`src/rtl/rs_age_queue.sv`:
```
`default_nettype none
// ============================================================================
// Module : rs_age_queue
// Unified reservation station; operands captured from the CDB, oldest-ready
// entry issued first using an age matrix.
// Rev    : 1.0  initial release
// ============================================================================
module rs_age_queue #(
   parameter int RS_DEPTH  = 8,
   parameter int TAG_W     = 5,
   parameter int XLEN      = 32,
   parameter int PAYLOAD_W = 64
) (
   input  logic                          clock,
   input  logic                          reset,
   input  logic                          flush,
   input  logic                          dp_valid,
   output logic                          dp_ready,
   input  logic [TAG_W-1:0]              dp_tag,
   input  logic                          dp_rs1_rdy,
   input  logic [TAG_W-1:0]              dp_rs1_tag,
   input  logic [XLEN-1:0]               dp_rs1_value,
   input  logic                          dp_rs2_rdy,
   input  logic [TAG_W-1:0]              dp_rs2_tag,
   input  logic [XLEN-1:0]               dp_rs2_value,
   input  logic [PAYLOAD_W-1:0]          dp_payload,
   input  logic                          cdb_valid,
   input  logic [TAG_W-1:0]              cdb_tag,
   input  logic [XLEN-1:0]               cdb_value,
   input  logic                          ex_ready,
   output logic                          is_valid,
   output logic [TAG_W-1:0]              is_tag,
   output logic [XLEN-1:0]               is_rs1_value,
   output logic [XLEN-1:0]               is_rs2_value,
   output logic [PAYLOAD_W-1:0]          is_payload,
   output logic [$clog2(RS_DEPTH+1)-1:0] free_count
);

   localparam int c_CNT_W = $clog2(RS_DEPTH+1);

   logic [RS_DEPTH-1:0]  r_valid;
   logic [RS_DEPTH-1:0]  r_rs1_rdy;
   logic [RS_DEPTH-1:0]  r_rs2_rdy;
   logic [TAG_W-1:0]     r_tag     [RS_DEPTH];
   logic [TAG_W-1:0]     r_rs1_tag [RS_DEPTH];
   logic [TAG_W-1:0]     r_rs2_tag [RS_DEPTH];
   logic [XLEN-1:0]      r_rs1_val [RS_DEPTH];
   logic [XLEN-1:0]      r_rs2_val [RS_DEPTH];
   logic [PAYLOAD_W-1:0] r_payload [RS_DEPTH];
   // r_older[i][j] set means entry i was dispatched before entry j
   logic [RS_DEPTH-1:0][RS_DEPTH-1:0] r_older;

   logic [RS_DEPTH-1:0] w_ready;
   logic [RS_DEPTH-1:0] w_sel;
   logic [RS_DEPTH-1:0] w_free;
   logic [RS_DEPTH-1:0] w_alloc;
   logic                w_dp_fire;
   logic                w_is_fire;
   logic                w_byp1;
   logic                w_byp2;

   assign w_ready = r_valid & r_rs1_rdy & r_rs2_rdy;
   assign w_free  = ~r_valid;
   // isolate the lowest set bit of w_free: lowest-index free entry
   assign w_alloc = w_free & (~w_free + {{(RS_DEPTH-1){1'b0}}, 1'b1});

   always_comb begin
      free_count = '0;
      for (int i = 0; i < RS_DEPTH; i++) begin
         free_count = free_count + c_CNT_W'(w_free[i]);
      end
   end

   assign dp_ready  = (free_count != '0);
   assign is_valid  = (|w_ready) && !flush;
   assign w_dp_fire = dp_valid && dp_ready && !flush;
   assign w_is_fire = is_valid && ex_ready;
   assign w_byp1    = cdb_valid && !dp_rs1_rdy && (cdb_tag == dp_rs1_tag);
   assign w_byp2    = cdb_valid && !dp_rs2_rdy && (cdb_tag == dp_rs2_tag);

   // An entry is selected when it is ready and no older entry is ready.
   generate
      for (genvar gi = 0; gi < RS_DEPTH; gi++) begin : g_sel
         logic [RS_DEPTH-1:0] w_older_ready;
         for (genvar gj = 0; gj < RS_DEPTH; gj++) begin : g_col
            assign w_older_ready[gj] = (gj != gi) && w_ready[gj] && r_older[gj][gi];
         end
         assign w_sel[gi] = w_ready[gi] && !(|w_older_ready);
      end
   endgenerate

   always_comb begin
      is_tag       = '0;
      is_rs1_value = '0;
      is_rs2_value = '0;
      is_payload   = '0;
      for (int i = 0; i < RS_DEPTH; i++) begin
         if (is_valid && w_sel[i]) begin
            is_tag       = is_tag       | r_tag[i];
            is_rs1_value = is_rs1_value | r_rs1_val[i];
            is_rs2_value = is_rs2_value | r_rs2_val[i];
            is_payload   = is_payload   | r_payload[i];
         end
      end
   end

   always_ff @(posedge clock) begin
      if (reset || flush) begin
         r_valid <= '0;
      end else begin
         for (int i = 0; i < RS_DEPTH; i++) begin
            if (w_is_fire && w_sel[i]) r_valid[i] <= 1'b0;
            if (w_dp_fire && w_alloc[i]) r_valid[i] <= 1'b1;
         end
      end
   end

   // Entry contents need no reset: they are only observed through r_valid.
   always_ff @(posedge clock) begin
      for (int i = 0; i < RS_DEPTH; i++) begin
         if (w_dp_fire && w_alloc[i]) begin
            r_tag[i]     <= dp_tag;
            r_payload[i] <= dp_payload;
            r_rs1_tag[i] <= dp_rs1_tag;
            r_rs2_tag[i] <= dp_rs2_tag;
            r_rs1_rdy[i] <= dp_rs1_rdy || w_byp1;
            r_rs2_rdy[i] <= dp_rs2_rdy || w_byp2;
            r_rs1_val[i] <= dp_rs1_rdy ? dp_rs1_value : cdb_value;
            r_rs2_val[i] <= dp_rs2_rdy ? dp_rs2_value : cdb_value;
         end else begin
            if (cdb_valid && r_valid[i] && !r_rs1_rdy[i] && (r_rs1_tag[i] == cdb_tag)) begin
               r_rs1_rdy[i] <= 1'b1;
               r_rs1_val[i] <= cdb_value;
            end
            if (cdb_valid && r_valid[i] && !r_rs2_rdy[i] && (r_rs2_tag[i] == cdb_tag)) begin
               r_rs2_rdy[i] <= 1'b1;
               r_rs2_val[i] <= cdb_value;
            end
         end
         // newly dispatched entry becomes younger than every other entry
         for (int j = 0; j < RS_DEPTH; j++) begin
            if (w_dp_fire && w_alloc[i]) begin
               r_older[i][j] <= 1'b0;
            end else if (w_dp_fire && w_alloc[j]) begin
               r_older[i][j] <= 1'b1;
            end
         end
      end
   end

endmodule
`default_nettype wire

```
`config.mk`:
```
export PLATFORM = ihp-sg13g2
export DESIGN_NAME = rs_age_queue
export DESIGN_NICKNAME = d
export VERILOG_FILES = /design/src/rtl/rs_age_queue.sv
export SDC_FILE = /design/constraint.sdc
export NUM_CORES = 2
export LEC_CHECK = 0
export BUFFER_PORTS_ARGS = -buffer_cell sg13g2_buf_1
export CORE_MARGIN = 30
export CORE_UTILIZATION = 50
export CTS_BUF_LIST = sg13g2_buf_8 sg13g2_buf_16
export CTS_CLUSTER_DIAMETER = 80
export DETAILED_ROUTE_END_ITERATION = 8
export PLACE_DENSITY = 0.7
export RECOVER_POWER = 50
export SLEW_MARGIN = 40
export SYNTH_ARGS = -nofsm -noshare
export SYNTH_HDL_FRONTEND = slang
export SYNTH_SLANG_ARGS = --single-unit
```
`constraint.sdc`:
```
create_clock -name clock -period 2 [get_ports clock]
set_clock_uncertainty 0.2 [all_clocks]
set_input_delay 0.4 -clock clock [delete_from_list [all_inputs] [get_ports clock]]
set_output_delay 0.4 -clock clock [all_outputs]
set_load 0.005 [all_outputs]
```
==> impl_metrics.py <==
metrics = {
    "floorplan": {
        "rows": 123,
        "initial_utilization": 0.504,
        "ios": 327,
        "dieArea_um2": 279000,
        "die_w_um": 528,
        "die_y_um": 528,
        "tap_cells": 0,
        "core_um2": 218000,
    },
    "clock_tree": {
        "cts_buffer_depth": 4,
        "clk_transition_reported_paths_ns": 0.02,
        "cts-htree-levels": 5,
        "cts_tree": "done",
        "root_buffer": "buf_16",
        "clock_sinks": 1224,
        "cts_made_buffers": 205,
        "insertion_delay_ns": 0.43,
    },
    "global_route": {
        "grt_pass1_vias": 51000,
        "antenna_found_initial": 4,
        "use_metal4": 0.0127,
        "grt_util_metal3": 0.213,
        "grt_pass1_wl_um": 417000,
        "top_usage_layer": "Metal2",
        "grt_max_degree": 17,
        "grt-ovfl-total": 0,
        "grt.metal2_usage": 0.299,
        "gr-usage-all-layers": 0.129,
    },
    "finish": {
        "fillers": 9671,
        "ff_latch_area_um2": 60000,
        "drive_gt1_frac": 0.156,
        "finish.utilization": 0.654,
        "insertedDiodeCount": 0,
        "nets": 7908,
        "areaGrowthSynthToFinish_pct": 29.9,
        "final_cell_count_no_fill": 7733,
        "fin_area_um2": 142000,
        "multiInputGateArea_um2": 38300,
    },
    "route": {
        "avgRoutedWirePerCell_um": 37.6,
        "detail-route-antenna-nets": 0,
        "via_per_inst": 6.59,
        "drc": 0,
        "wl_um": 291000,
        "drtIter0Drc": 4123,
        "dr.pass1.iters": 5,
        "vias": 51000,
    },
    "setup_path": {
        "critical_path.max_stage_delay_ns": 0.20,
        "crit_family": "buffers and inverters",
        "start_kind": "flop",
        "worstPathRequired_ns": 1.40,
        "worstPathArrival_ns": 2.08,
        "path_buf_inv": 8,
        "crit_type": "reg2out",
        "path_max_fanout": 8,
        "cp-end-kind": "primary output",
        "crit_slowest_cell": "nand4_1",
        "crit_chain": "and3_2 > buf_4 > a22oi_1 > and4_1 > buf_8 > buf_16 > buf_16 > buf_16 > buf_16 > buf_8 > a22oi_1 > nand4_1 > and2_1 > buf_2",
        "crit_top_cell": "buf_16",
    },
    "power": {
        "power_density_nw_per_um2": 427,
        "p_leak_nw": 6060,
        "p_sw_frac": 0.159,
        "cell_internal_pwr_mw": 51.2,
        "p_switching_mw": 9.65,
        "peakVddDrop_mv": 15.4,
        "seq_power_share": 0.579,
        "clockPowerShare": 0.382,
        "pwr-share-comb": 0.039,
    },
    "logic_synthesis": {
        "synthFlopType": "dfrbpq_1",
        "synth-xor-area-share": 0.0130,
        "netlist_area_um2": 110000,
        "synth_area_leaders": "dfrbpq_1 (55%), a22oi_1 (11%), mux2_1 (10%)",
        "synth_top_cell_by_area": "dfrbpq_1",
        "synth_comb_area_leader": "compound AO/OA/AOI/OAI gates",
        "yosys_warnings": 1,
        "synthTopCellsByCount": "dfrbpq_1 (1,224), a22oi_1 (1,072), nand2_1 (646), mux2_1 (632), o21ai_1 (413)",
        "yosysMostFrequentCell": "dfrbpq_1",
        "synth-compound-area-share": 0.148,
        "synthSimpleGateAreaFrac": 0.0828,
        "synthMuxAreaShare": 0.105,
        "netlist_instances": 5391,
        "synth_seq_area_share": 0.547,
        "synth_top_area_share": 0.547,
        "post_synth_num_cell_types": 40,
        "ys_ff_latch": 1224,
        "syn_area_per_cell_um2": 20.3,
    },
    "sta": {
        "final-setup-viol-count": 773,
        "clock.fmax_ghz": 0.374,
        "fin_crit_ns": 2.68,
        "drv_fanout": 1,
        "hold_viol_final": 0,
        "rsz0062_at_grt": "true",
        "drv_slew": 0,
        "min_period_over_period": 1.34,
        "max_slew.worst_pin.slew_ns": 0.440,
        "slew_headroom": 0.824,
        "setup_tns_ns": -121.50,
        "fin_ws_ns": -0.677,
    },
    "place": {
        "numPortBuffers": 326,
        "place_area_um2": 126000,
        "placed_cells": 7288,
        "hpwl_um": 216000,
        "gp_congestion": 0.536,
    },
    "hold_path": {
        "min_path_type": "in2reg",
    },
    "run_status": {
        "status": "complete, but fails checks",
        "violations": "fanout limit, setup timing",
    },
    "flow_run": {
        "maxCapViolations": 0,
    },
}
layer usage:
layer | part of all wire | wire, um | up-vias
Metal3 | 0.45 | 131000 | 2618
Metal1 | - | - | 24000
Metal5 | 0.0022 | 626 | -
Metal4 | 0.072 | 21000 | 80
Metal2 | 0.48 | 139000 | 24300
worst paths after layout:
check                        startpoint                         end  slack (ns)  cells after the start
min                    dp_rs2_value[25]  r_rs2_val[0][25]$_DFFE_PP_        0.08                      3
max          r_rs1_rdy[7]$_SDFFCE_PN1P_            is_rs1_value[14]       -0.68                     14
min reg2reg    r_older[26]$_SDFFE_PP0P_    r_older[26]$_SDFFE_PP0P_        0.09                      2
max reg2reg     r_valid[0]$_SDFFE_PP0P_  r_rs1_val[1][22]$_DFFE_PP_       -0.19                     11
final cells by class:
type,instances,share of cell area
Inverter,62,0.00240
Timing Repair Buffer,1632,0.177
Clock inverter,7,0.000293
Multi-Input combinational cell,3371,0.269
Clock buffer,213,0.0674
Sequential cell,1224,0.421
Tie cell,1224,0.0624
per-stage QoR:
stage	total power, mW	hold slack (ns)	setup slack (ns)
floorplan	36.8	0.0656	0.213
global placement	37.4	0.0806	-0.274
detailed placement	37.5	0.0828	-0.369
CTS	60.6	0.000194	-0.678
global route	61.9	0.000520	-0.893
finish	60.8	0.0775	-0.677
cell usage in the layout, fill, tap and decap left out, drive strengths merged:
cell            n
a22oi        1072
nand4         150
xnor2          72
dfrbpq       1224
a221oi          3
and4            9
or4             2
buf          1713
dlygate4sd3   132
nor2           33
inv            69
mux2          632
and2          138
xor2           26
nand2b          5
nor2b           2
nand3b          1
nor3           21
or3             2
nand2         656
o21ai         413
nor4           20
nand3          12
a21o           18
a21oi          66
or2             4
tiehi        1224
and3           14
power by group through the flow:
stage | Sequential [mW] | Combinational (mW) | Clock (mW)
after global placement | 35.4 | 2.00 | 0
after floorplan | 35.3 | 1.52 | 0
after detailed placement | 35.5 | 2.06 | 0
after global routing | 35.3 | 2.59 | 24.0
final | 35.2 | 2.38 | 23.2
after CTS | 35.2 | 2.27 | 23.1
flip-flops by register name, summed over array words and instances (netlist names):
signal	count
r_payload	512
r_rs1_val	256
r_rs2_val	256
r_older	56
r_rs1_tag	40
r_rs2_tag	40
r_tag	40
r_rs1_rdy	8
r_rs2_rdy	8
r_valid	8
cell families after synthesis:
kind of cell    count (synthesis)
compound gates               1572
flops                        1224
simple gates                 1069
buf+inv                       795
mux                           632
xor+xnor                       98
other cells                     1
worst min-delay path, stage by stage:
cell and delay (ns):
buf_1 0.15, nand2_1 0.06, nand2_1 0.04
timing repair:
action | 4_1_cts | 5_1_grt
pin swaps | 271 | 351
endpoints found under the setup margin | 145 | 440
hold buffers | 128 | 4
gates resized for setup | 262 | 263
endpoints found under the hold margin | 491 | 14
setup buffers | 34 | 78
(Power assumes the default switching activity.)
